--- config.mk ---
export PLATFORM = ihp-sg13g2
export DESIGN_NAME = morse_msg_sequencer
export DESIGN_NICKNAME = d
export VERILOG_FILES = /design/src/rtl/morse_pkg.sv /design/src/rtl/morse_msg_mem.sv /design/src/rtl/morse_msg_sequencer.sv
export SDC_FILE = /design/constraint.sdc
export NUM_CORES = 1
export LEC_CHECK = 0
export BUFFER_PORTS_ARGS = -buffer_cell sg13g2_buf_2
export CORE_MARGIN = 25
export CORE_UTILIZATION = 60
export DETAILED_ROUTE_END_ITERATION = 12
export PLACE_DENSITY = 0.82
export SYNTH_ARGS = -nofsm -noshare
export SYNTH_HDL_FRONTEND = slang
export SYNTH_SLANG_ARGS = --single-unit
--- constraint.sdc ---
create_clock -name clk -period 2.6 [get_ports clk]
set_clock_uncertainty 0.05 [all_clocks]
set_input_delay 0.39 -clock clk [delete_from_list [all_inputs] [get_ports clk]]
set_output_delay 0.39 -clock clk [all_outputs]
set_load 0.02 [all_outputs]
--- src/rtl/morse_pkg.sv ---
// Shared constants, state encoding and entry type for the Morse message path.
package morse_pkg;

    localparam int CODE_W  = 8;
    localparam int LEN_W   = 4;
    localparam int MAX_LEN = 8;

    // A charlen of zero is the word-space character.
    localparam logic [LEN_W-1:0] LEN_SPACE = '0;

    typedef enum logic [2:0] {
        S_IDLE      = 3'd0,
        S_PRESENT   = 3'd1,
        S_WAIT_NEXT = 3'd2,
        S_GAP       = 3'd3,
        S_FINISH    = 3'd4
    } state_t;

    typedef struct packed {
        logic [CODE_W-1:0] code;
        logic [LEN_W-1:0]  len;
    } entry_t;

    function automatic logic [LEN_W-1:0] clamp_len(input logic [LEN_W-1:0] len);
        return (len > LEN_W'(MAX_LEN)) ? LEN_W'(MAX_LEN) : len;
    endfunction

endpackage

--- src/rtl/morse_msg_mem.sv ---
// Message store: DEPTH x 12-bit register file with append-only write,
// asynchronous read and fill count.
import morse_pkg::*;

module morse_msg_mem #(
    parameter int DEPTH = 8,
    parameter int AW    = 3
) (
    input  logic          clk,
    input  logic          reset,
    input  logic          wr_en,
    input  entry_t        wr_data,
    input  logic          clear,
    input  logic [AW-1:0] rd_addr,
    output entry_t        rd_data,
    output logic [AW:0]   count,
    output logic          full
);

    localparam logic [AW:0] DEPTH_C = (AW+1)'(DEPTH);

    entry_t mem [DEPTH];

    always_ff @(posedge clk) begin
        if (wr_en) begin
            mem[count[AW-1:0]] <= wr_data;
        end
    end

    always_ff @(posedge clk) begin
        if (reset) begin
            count <= '0;
        end else if (clear) begin
            count <= '0;
        end else if (wr_en) begin
            count <= count + 1'b1;
        end
    end

    assign rd_data = mem[rd_addr];
    assign full    = (count == DEPTH_C);

endmodule

--- src/rtl/morse_msg_sequencer.sv ---
// Message-level controller: buffers characters and plays them to the encoder
// over char_vald/char_next. Define MORSE_SEQ_LOOP_EN to add the loop input.
import morse_pkg::*;

module morse_msg_sequencer #(
    parameter int DEPTH = 8,
    parameter int AW    = 3
) (
    input  logic              clk,
    input  logic              reset,
    input  logic              wr_en,
    input  logic [CODE_W-1:0] wr_code,
    input  logic [LEN_W-1:0]  wr_len,
    input  logic              clear,
    input  logic              start,
    input  logic              abort,
`ifdef MORSE_SEQ_LOOP_EN
    input  logic              loop,
`endif
    input  logic              char_next,
    output logic              char_vald,
    output logic [CODE_W-1:0] charcode,
    output logic [LEN_W-1:0]  charlen,
    output logic              busy,
    output logic              done,
    output logic              wr_drop,
    output logic [AW:0]       count,
    output logic              full
);

    state_t        state, state_nxt;
    logic [AW-1:0] rd_idx, rd_idx_nxt;
    logic [AW:0]   play_cnt, play_cnt_nxt;
    logic          load_char;
    logic          done_nxt;
    logic          done_q;
    logic          wr_drop_q;
    logic          wr_accept;
    logic          clear_ok;
    logic          last_char;
    logic          loop_again;
    entry_t        wr_data;
    entry_t        rd_data;

    assign wr_accept = wr_en && (state == S_IDLE) && !full && !clear;
    assign clear_ok  = clear && (state == S_IDLE);
    assign wr_data   = '{code: wr_code, len: clamp_len(wr_len)};

    // play_cnt is the count latched at start, so a same-cycle write is not played.
    assign last_char = ({1'b0, rd_idx} == (play_cnt - 1'b1));

`ifdef MORSE_SEQ_LOOP_EN
    assign loop_again = loop;
`else
    assign loop_again = 1'b0;
`endif

    morse_msg_mem #(
        .DEPTH (DEPTH),
        .AW    (AW)
    ) u_mem (
        .clk     (clk),
        .reset   (reset),
        .wr_en   (wr_accept),
        .wr_data (wr_data),
        .clear   (clear_ok),
        .rd_addr (rd_idx),
        .rd_data (rd_data),
        .count   (count),
        .full    (full)
    );

    always_ff @(posedge clk) begin
        if (reset) begin
            state <= S_IDLE;
        end else begin
            state <= state_nxt;
        end
    end

    always_comb begin
        state_nxt    = state;
        rd_idx_nxt   = rd_idx;
        play_cnt_nxt = play_cnt;
        load_char    = 1'b0;
        done_nxt     = 1'b0;
        case (state)
            S_IDLE: begin
                if (start) begin
                    if (count != '0) begin
                        rd_idx_nxt   = '0;
                        play_cnt_nxt = count;
                        state_nxt    = S_PRESENT;
                    end else begin
                        done_nxt = 1'b1;
                    end
                end
            end
            S_PRESENT: begin
                load_char = 1'b1;
                state_nxt = S_WAIT_NEXT;
            end
            S_WAIT_NEXT: begin
                if (char_next) begin
                    state_nxt = S_GAP;
                end
            end
            S_GAP: begin
                if (last_char && !loop_again) begin
                    state_nxt = S_FINISH;
                    done_nxt  = 1'b1;
                end else if (last_char) begin
                    rd_idx_nxt = '0;
                    state_nxt  = S_PRESENT;
                end else begin
                    rd_idx_nxt = rd_idx + 1'b1;
                    state_nxt  = S_PRESENT;
                end
            end
            S_FINISH: begin
                state_nxt = S_IDLE;
            end
            default: begin
                state_nxt = S_IDLE;
            end
        endcase
        // abort overrides whatever the state logic chose, including char_next.
        if (abort && (state != S_IDLE)) begin
            state_nxt = S_IDLE;
            load_char = 1'b0;
            done_nxt  = 1'b0;
        end
    end

    always_ff @(posedge clk) begin
        if (reset) begin
            rd_idx    <= '0;
            play_cnt  <= '0;
            charcode  <= '0;
            charlen   <= LEN_SPACE;
            done_q    <= 1'b0;
            wr_drop_q <= 1'b0;
        end else begin
            rd_idx    <= rd_idx_nxt;
            play_cnt  <= play_cnt_nxt;
            done_q    <= done_nxt;
            wr_drop_q <= wr_en && !wr_accept;
            if (load_char) begin
                charcode <= rd_data.code;
                charlen  <= rd_data.len;
            end
        end
    end

    assign char_vald = (state == S_WAIT_NEXT);
    assign busy      = (state != S_IDLE);
    assign done      = done_q;
    assign wr_drop   = wr_drop_q;

endmodule

==> flow_metrics.env, run 1 <==
export IMPL_outcome="finished with violations"
export IMPL_violations="fanout limit"
export IMPL_cts_buffer_depth=3
export IMPL_slew_headroom=0.834
export IMPL_synthTopCellsByArea="dfrbpq_1 56%, mux2_1 16%, mux4_1 8.5%, buf_8 2.2%, nor2_1 2.1%"
export IMPL_cp_end_kind="flop"
export IMPL_ys_seq_area_frac=0.562
export IMPL_place_congestion=0.504
export IMPL_drtAntennaViolNets=0
export IMPL_grt_max_degree=17
export IMPL_fp_dieArea_um2=33900
export IMPL_syn_inst=459
export IMPL_syn_area_um2=10800
export IMPL_grt_use_total=0.0756
export IMPL_fmax_ghz=0.555
export IMPL_highest_layer="Metal5"
export IMPL_pin_count=40
export IMPL_power_density_nw_per_um2=361
export IMPL_final_cells=663
export IMPL_die_y_um=184
export IMPL_drc=0
export IMPL_ctsHoldBuffers=0
export IMPL_antenna_found_initial=0
export IMPL_synth_top_area_cell="dfrbpq_1"
export IMPL_power_mw=4.55
export IMPL_post_route_util=0.715
export IMPL_crit_path_start_kind="flop"
export IMPL_clkSinkCount=124
export IMPL_placed_cells=610
export IMPL_wl_metal3_um=7540
export IMPL_synth_mux_area_frac=0.246
export IMPL_fin_nets=680
export IMPL_rows=35
export IMPL_worst_slew_pin_slew_ns=0.416
export IMPL_tapCellCount=0
export IMPL_port_buffer_count=39
export IMPL_tns_ns=0
export IMPL_power_leakage_nw=388
export IMPL_clkTransAtPathRegs_ns=0.04
export IMPL_vias=3942
export IMPL_ys_seq_elements=124
export IMPL_worstPathArrival_ns=2.06
export IMPL_wl_per_cell_um=27.9
export IMPL_cts_root_buf="buf_4"
export IMPL_cts_setup_buffers=0
export IMPL_setup_violations=0
export IMPL_grt_pass1_wl_um=28900
export IMPL_drt_total_wl_um=18500
export IMPL_rsz0062_at_grt="false"
export IMPL_drv_fanout=1
export IMPL_first_pass_iters=4
export IMPL_wirelength_metal2_um=10500
export IMPL_start_util=0.612
export IMPL_areaGrowthSynthToFinish_pct=16.7
export IMPL_finalHoldWorstSlack_ns=0.0795
export IMPL_hold_viol=0
export IMPL_fin_crit_sh=0.693
export IMPL_core_area_um2=17700
export IMPL_cts_resized=0
export IMPL_antenna_cells_inserted=0
export IMPL_synth_comb_area_leader="multiplexers"
export IMPL_ir_drop_mv=5.99
export IMPL_finalMaxSlewViolations=0
export IMPL_numCtsBuffers=49
export IMPL_clock_latency_ns=0.43
export IMPL_grt_pass1_vias=4132
export IMPL_crit_chain="nor3_2, and2_1, buf_1, nand2_2, nor3_2, buf_1, mux2_1"
export IMPL_cp_required_ns=2.86
export IMPL_avgSynthCellArea_um2=23.6
export IMPL_cp_slowest_cell="buf_1"
export IMPL_drive_gt1_frac=0.142
export IMPL_synth_top_area_share=0.562
export IMPL_synth_xor_area_frac=0.00537
export IMPL_critPathKind="flop to flop"
export IMPL_routed_via_density=5.95
export IMPL_place_hpwl_um=13700
export IMPL_ys_flop_type="dfrbpq_1"
export IMPL_wl_metal4_um=400
export IMPL_period_needed_ns=1.80
export IMPL_cpPeakStageDelay_ns=0.29
export IMPL_cts_htree_levels=5
export IMPL_synth_cell_type_count=30
export IMPL_cts_tree="done"
export IMPL_grt_ovfl_total=0
export IMPL_drtIter0Drc=177
export IMPL_yosys_area_share_simple=0.0995
export IMPL_synth_compound_area_frac=0.0326
export IMPL_die_w_um=184
export IMPL_drv_cap=0
export IMPL_yosysWarnings=1
export IMPL_critPathMaxFanout=8
export IMPL_hold_class="input port to flop"
==> critical path, delay by kind of cell (launching register included) <==
kind | cells | cell delay [ns]
and+or+nand+nor | 4 | 0.70
buffers and inverters | 2 | 0.46
DFF | 1 | 0.25
muxes | 1 | 0.22
==> metrics by stage <==
stage / instance area (um2) / setup slack, ns
6_report: 12600 / 0.799
5_1_grt: 12600 / 0.685
4_1_cts: 12600 / 0.814
3_5_place_dp: 11700 / 0.662
3_3_place_gp: 11700 / 0.724
2_1_floorplan: 11700 / 1.27
==> synth_stat cells, types with 5 or more instances <==
master	number
dfrbpq_1	124
mux2_1	96
nor2_1	32
nand2_1	27
mux4_1	24
o21ai_1	22
buf_1	19
nor3_1	17
a21oi_1	11
buf_8	10
nor2b_1	10
buf_4	9
nand3_1	8
inv_1	7
and2_1	5
buf_2	5
nand2b_1	5
nand4_1	5
==> routing by layer <==
layer | track usage | up-vias
Metal2 | 0.201 | 1829
Metal5 | 0 | -
Metal1 | - | 2029
Metal4 | 0.00199 | 3
Metal3 | 0.110 | 81
==> power by group <==
group          total [mW]  switching (mW)  internal (mW)
registers            2.81          0.0535           2.75
clock network        1.46           0.546          0.917
logic               0.280           0.131          0.149
total                4.55           0.730           3.82
==> layout by cell type, fill, tap and decap left out, types with 3 or more instances in the layout <==
cell	count
buf_4	33
buf_1	32
buf_8	16
nand2b_1	5
a21o_1	3
tiehi	124
nand4_1	5
nor2b_1	10
nor2_1	32
a21oi_1	11
nand2_1	27
and2_1	5
dfrbpq_1	124
o21ai_1	22
mux2_1	96
nor3_2	3
or2_1	3
nand3_1	8
mux4_1	24
xnor2_1	3
nor3_1	17
inv_1	11
buf_2	39
==> worst paths after layout <==
kind	from	end	slack (ns)	cells after the start
max reg2reg	state[1]$_SDFFE_PP0P_	u_mem.mem[1][10]$_DFFE_PP_	0.80	7
min reg2reg	u_mem.mem[4][1]$_DFFE_PP_	u_mem.mem[4][1]$_DFFE_PP_	0.24	2
min	wr_en	wr_drop$_SDFF_PP0_	0.08	3
max	state[1]$_SDFFE_PP0P_	u_mem.mem[1][10]$_DFFE_PP_	0.80	7
==> logic make-up (layout without fill, tap and decap cells) <==
group,count (synthesis),in the layout
other cells,1,124
simple gates,123,123
buf+inv,50,131
compound gates,37,37
flops,124,124
xor+xnor,4,4
mux,120,120
==> registers in the layout, summed over array words and instances (netlist names) <==
register     cells
u_mem.count      4
charcode         8
wr_drop          1
rd_idx           3
state            3
play_cnt         4
done             1
charlen          4
u_mem.mem       96
==> layout make-up <==
class                      count  area, um2
clock inverter                 4       21.8
multi-input combinational    284       4140
tie                          124        900
fill                         761       5030
timing repair buffer          71        586
sequential                   124       6070
clock buffer                  49        856
inverter                       7       38.1
No activity file was read; power rests on OpenSTA's default activity.
==> inputs of run 2 (changes only) <==
- clock period: 2.6 -> 1.8 ns (I/O delays scaled with it)
==> flow_metrics.env, run 2 (synthesis gave the netlist of run 1 again) <==
export IMPL_hold_viol=0
export IMPL_drive_gt1_frac=0.149
export IMPL_core_area_um2=17700
export IMPL_period_needed_ns=1.69
export IMPL_r2r_start="state[1]$_SDFFE_PP0P_"
export IMPL_crit_path_start_kind="flop"
export IMPL_first_pass_iters=6
export IMPL_cp_required_ns=2.02
export IMPL_cts_buffer_depth=3
export IMPL_place_congestion=0.499
export IMPL_clkSinkCount=124
export IMPL_rsz0062_at_grt="false"
export IMPL_drtAntennaViolNets=0
export IMPL_drv_fanout=1
export IMPL_critPathMaxFanout=8
export IMPL_drv_cap=0
export IMPL_final_cell_mix="124 x dfrbpq_1, 124 x tiehi, 96 x mux2_1"
export IMPL_place_hpwl_um=13200
export IMPL_wl_metal4_um=316
export IMPL_grt_pass1_wl_um=28600
export IMPL_metal4_usage=0
export IMPL_fmax_ghz=0.593
export IMPL_die_y_um=184
export IMPL_grt_max_degree=17
export IMPL_cts_htree_levels=5
export IMPL_power_leakage_nw=389
export IMPL_grtUsagemetal2=0.194
export IMPL_hold_class="input port to flop"
export IMPL_fp_dieArea_um2=33900
export IMPL_tns_ns=0
export IMPL_tapCellCount=0
export IMPL_drc=0
export IMPL_vias=3959
export IMPL_clkTransAtPathRegs_ns=0.04
export IMPL_routed_via_density=5.88
export IMPL_grt_use_metal3=0.112
export IMPL_final_cells=673
export IMPL_pin_count=40
export IMPL_worst_slew_pin_slew_ns=0.452
export IMPL_finalMaxSlewViolations=0
export IMPL_antenna_cells_inserted=0
export IMPL_setup_violations=0
export IMPL_slew_headroom=0.820
export IMPL_cts_tree="done"
export IMPL_areaGrowthSynthToFinish_pct=17.8
export IMPL_largest_reg_flops=96
export IMPL_grt_use_total=0.0742
export IMPL_grt_ovfl_total=0
export IMPL_ir_drop_mv=7.97
export IMPL_wl_per_cell_um=26.9
export IMPL_outcome="finished with violations"
export IMPL_start_util=0.612
export IMPL_worstSetupStartpoint="state[1]$_SDFFE_PP0P_"
export IMPL_rows=35
export IMPL_grt_pass1_vias=4209
export IMPL_cts_setup_buffers=0
export IMPL_cts_root_buf="buf_4"
export IMPL_drtIter0Drc=205
export IMPL_die_w_um=184
export IMPL_hold_start="start"
export IMPL_wl_metal3_um=7650
export IMPL_port_buffer_count=39
export IMPL_wirelength_metal2_um=10200
export IMPL_fin_crit_sh=0.936
export IMPL_power_density_nw_per_um2=517
export IMPL_placed_cells=616
export IMPL_fin_nets=690
export IMPL_numCtsBuffers=49
export IMPL_clock_latency_ns=0.42
export IMPL_worstPathArrival_ns=1.91
export IMPL_violations="fanout limit"
export IMPL_critPathKind="flop to flop"
export IMPL_busiest_layer="Metal2"
export IMPL_drt_total_wl_um=18100
export IMPL_cp_end_kind="flop"
export IMPL_antenna_found_initial=0
## run 2: routing by layer
layer | vias up | part of all wire
Metal5 | - | 0.00033
Metal4 | 2 | 0.017
Metal3 | 73 | 0.42
Metal2 | 1832 | 0.56
Metal1 | 2052 | -
## run 2: through the flow
| stage | setup slack [ns] | instance area, um2 | total power, mW | utilization | hold slack (ns) |
|---|---|---|---|---|---|
| floorplan | 0.588 | 11700 | 4.39 | - | 0.212 |
| global placement | 0.244 | 11800 | 4.47 | 0.668 | 0.223 |
| detailed placement | 0.168 | 11800 | 4.48 | 0.668 | 0.226 |
| CTS | 0.126 | 12700 | 6.59 | 0.722 | 0.0216 |
| global route | 0.0156 | 12700 | 6.79 | 0.722 | 0.0177 |
| finish | 0.115 | 12700 | 6.58 | 0.722 | 0.0359 |
## run 2: area by class of cell
cell class	count	area, um2
clock inverters	4	21.8
tie cells	124	900
multi-input cells	284	4140
repair buffers	81	706
fillers	734	4920
clock buffers	49	856
flip-flops and latches	124	6070
inverters	7	38.1
## run 2: critical path: stages (launching register included)
cell      delay, ns
dfrbpq_1       0.25
nor3_2         0.17
and2_1         0.25
nand4_1        0.42
buf_2          0.24
o21ai_1        0.14
## run 2: repair_timing
action,4_1_cts,5_1_grt
hold buffers,4,0
gates resized for setup,0,0
hold endpoints to repair,4,0
## run 2: final timing paths
| check | cells after the start | to | slack [ns] |
|---|---|---|---|
| min | 3 | done$_SDFF_PP0_ | 0.04 |
| max reg2reg | 5 | u_mem.mem[7][2]$_DFFE_PP_ | 0.11 |
| min reg2reg | 2 | u_mem.mem[0][1]$_DFFE_PP_ | 0.24 |
| max | 5 | u_mem.mem[7][2]$_DFFE_PP_ | 0.11 |
## run 2: where the power goes
part	switching [mW]	internal, mW
Clock	0.805	1.32
Combinational	0.189	0.220
Sequential	0.0682	3.98
Total	1.06	5.52
==> inputs of run 3 (changes only) <==
- CTS_BUF_LIST: not set -> sg13g2_buf_16
==> flow_metrics.env, run 3 (synthesis gave the netlist of run 1 again) <==
export IMPL_setup_violations=0
export IMPL_cts_tree="done"
export IMPL_place_hpwl_um=13200
export IMPL_clkTransAtPathRegs_ns=0.02
export IMPL_antenna_cells_inserted=0
export IMPL_rsz0062_at_grt="false"
export IMPL_vias=4177
export IMPL_drv_fanout=1
export IMPL_drtAntennaViolNets=0
export IMPL_fmax_ghz=0.605
export IMPL_fp_dieArea_um2=33900
export IMPL_first_pass_iters=4
export IMPL_grt_ovfl_total=0
export IMPL_hold_class="input port to flop"
export IMPL_areaGrowthSynthToFinish_pct=30.1
export IMPL_outcome="finished with violations"
export IMPL_place_congestion=0.499
export IMPL_numCtsBuffers=49
export IMPL_wl_metal3_um=8410
export IMPL_grt_max_degree=17
export IMPL_cp_end_kind="flop"
export IMPL_cts_buffer_depth=3
export IMPL_cts_root_buf="buf_16"
export IMPL_grt_use_total=0.0866
export IMPL_pin_count=40
export IMPL_critPathKind="flop to flop"
export IMPL_finalMaxSlewViolations=0
export IMPL_core_area_um2=17700
export IMPL_drive_gt1_frac=0.150
export IMPL_die_y_um=184
export IMPL_power_density_nw_per_um2=692
export IMPL_num_fill_cells=576
export IMPL_drt_total_wl_um=21100
export IMPL_wl_per_cell_um=31.4
export IMPL_wirelength_metal2_um=11800
export IMPL_start_util=0.612
export IMPL_crit_chain="nor3_2, and2_1, nand2_1, nor3_2, buf_1, mux2_1"
export IMPL_fin_nets=689
export IMPL_critical_path_most_common_cell="nor3_2"
export IMPL_dp_slack_ns=0.168
export IMPL_worst_slew_pin_slew_ns=0.450
export IMPL_finalInstanceArea_um2=14100
export IMPL_routed_via_density=6.22
export IMPL_slew_headroom=0.820
export IMPL_tns_ns=0
export IMPL_tapCellCount=0
export IMPL_power_leakage_nw=360
export IMPL_cpPeakStageDelay_ns=0.30
export IMPL_drv_cap=0
export IMPL_largest_reg_flops=96
export IMPL_cts_htree_levels=5
export IMPL_wl_metal4_um=868
export IMPL_cp_slowest_cell="buf_1"
export IMPL_period_needed_ns=1.65
export IMPL_die_w_um=184
export IMPL_cts_resized=0
export IMPL_clkSinkCount=124
export IMPL_crit_path_start_kind="flop"
export IMPL_drtIter0Drc=295
export IMPL_cp_required_ns=1.90
export IMPL_port_buffer_count=39
export IMPL_final_cell_mix="124 x dfrbpq_1, 124 x tiehi, 96 x mux2_1"
export IMPL_ir_drop_mv=8.72
export IMPL_grt_pass1_vias=4450
export IMPL_worstPathArrival_ns=1.76
export IMPL_post_route_util=0.797
export IMPL_antenna_found_initial=0
export IMPL_hold_viol=0
export IMPL_clock_latency_ns=0.29
export IMPL_violations="fanout limit"
export IMPL_place_area_um2=11800
export IMPL_fin_crit_sh=0.918
export IMPL_setup_ws_ns=0.148
export IMPL_grt_pass1_wl_um=32800
export IMPL_drc=0
export IMPL_rows=35
export IMPL_critPathMaxFanout=8
## run 3: changes by cell type in the layout (fill, tap and decap cells not counted)
cell and delta:
buf_4 -32, buf_16 +49, buf_8 -16, buf_1 +2, dlygate4sd3_1 -4
## run 3: critical path: cells and delay by family, from the launching register on
kind                   cells  cell delay (ns)
AND/OR/NAND/NOR            4             0.69
buffers and inverters      1             0.30
flip-flops                 1             0.24
multiplexers               1             0.24
## run 3: path summary, 6_finish.rpt
path | start | end | slack [ns] | cells after the start
max | state[1]$_SDFFE_PP0P_ | u_mem.mem[2][5]$_DFFE_PP_ | 0.15 | 6
min | clear | u_mem.count[2]$_SDFFE_PP0P_ | 0.10 | 2
max reg2reg | state[1]$_SDFFE_PP0P_ | u_mem.mem[2][5]$_DFFE_PP_ | 0.15 | 6
min reg2reg | u_mem.mem[6][0]$_DFFE_PP_ | u_mem.mem[6][0]$_DFFE_PP_ | 0.23 | 2
## run 3: cell type report
class / instances / area [um2] / area share
tie: 124 / 900 / 0.0640
clock buffer: 49 / 2220 / 0.158
clock inverter: 4 / 21.8 / 0.00155
multi-input combinational: 284 / 4140 / 0.294
inverter: 7 / 38.1 / 0.00271
sequential: 124 / 6070 / 0.432
timing repair buffer: 80 / 670 / 0.0476
## run 3: where the power goes
part           switching [mW]  internal (mW)
logic                   0.207          0.217
registers              0.0738           3.99
clock network            1.30           3.94
## run 3: per-layer routing
metal,vias to the layer above,global-route usage,share of wire
Metal5,-,0,0
Metal4,0,0.00505,0.041
Metal3,129,0.122,0.40
Metal2,1998,0.232,0.56
Metal1,2050,-,-
## run 3: per-stage QoR
step | power (mW) | cells | hold slack, ns
3_5_place_dp | 4.48 | 616 | 0.226
6_report | 9.74 | 672 | 0.102
2_1_floorplan | 4.39 | 582 | 0.212
5_1_grt | 9.93 | 672 | 0.0830
4_1_cts | 9.73 | 669 | 0.0757
3_3_place_gp | 4.47 | 616 | 0.223
## run 3: timing repair
action	in CTS	in global routing
setup endpoints to repair	0	1
setup buffers	0	3
hold buffers	0	0
hold endpoints to repair	0	0
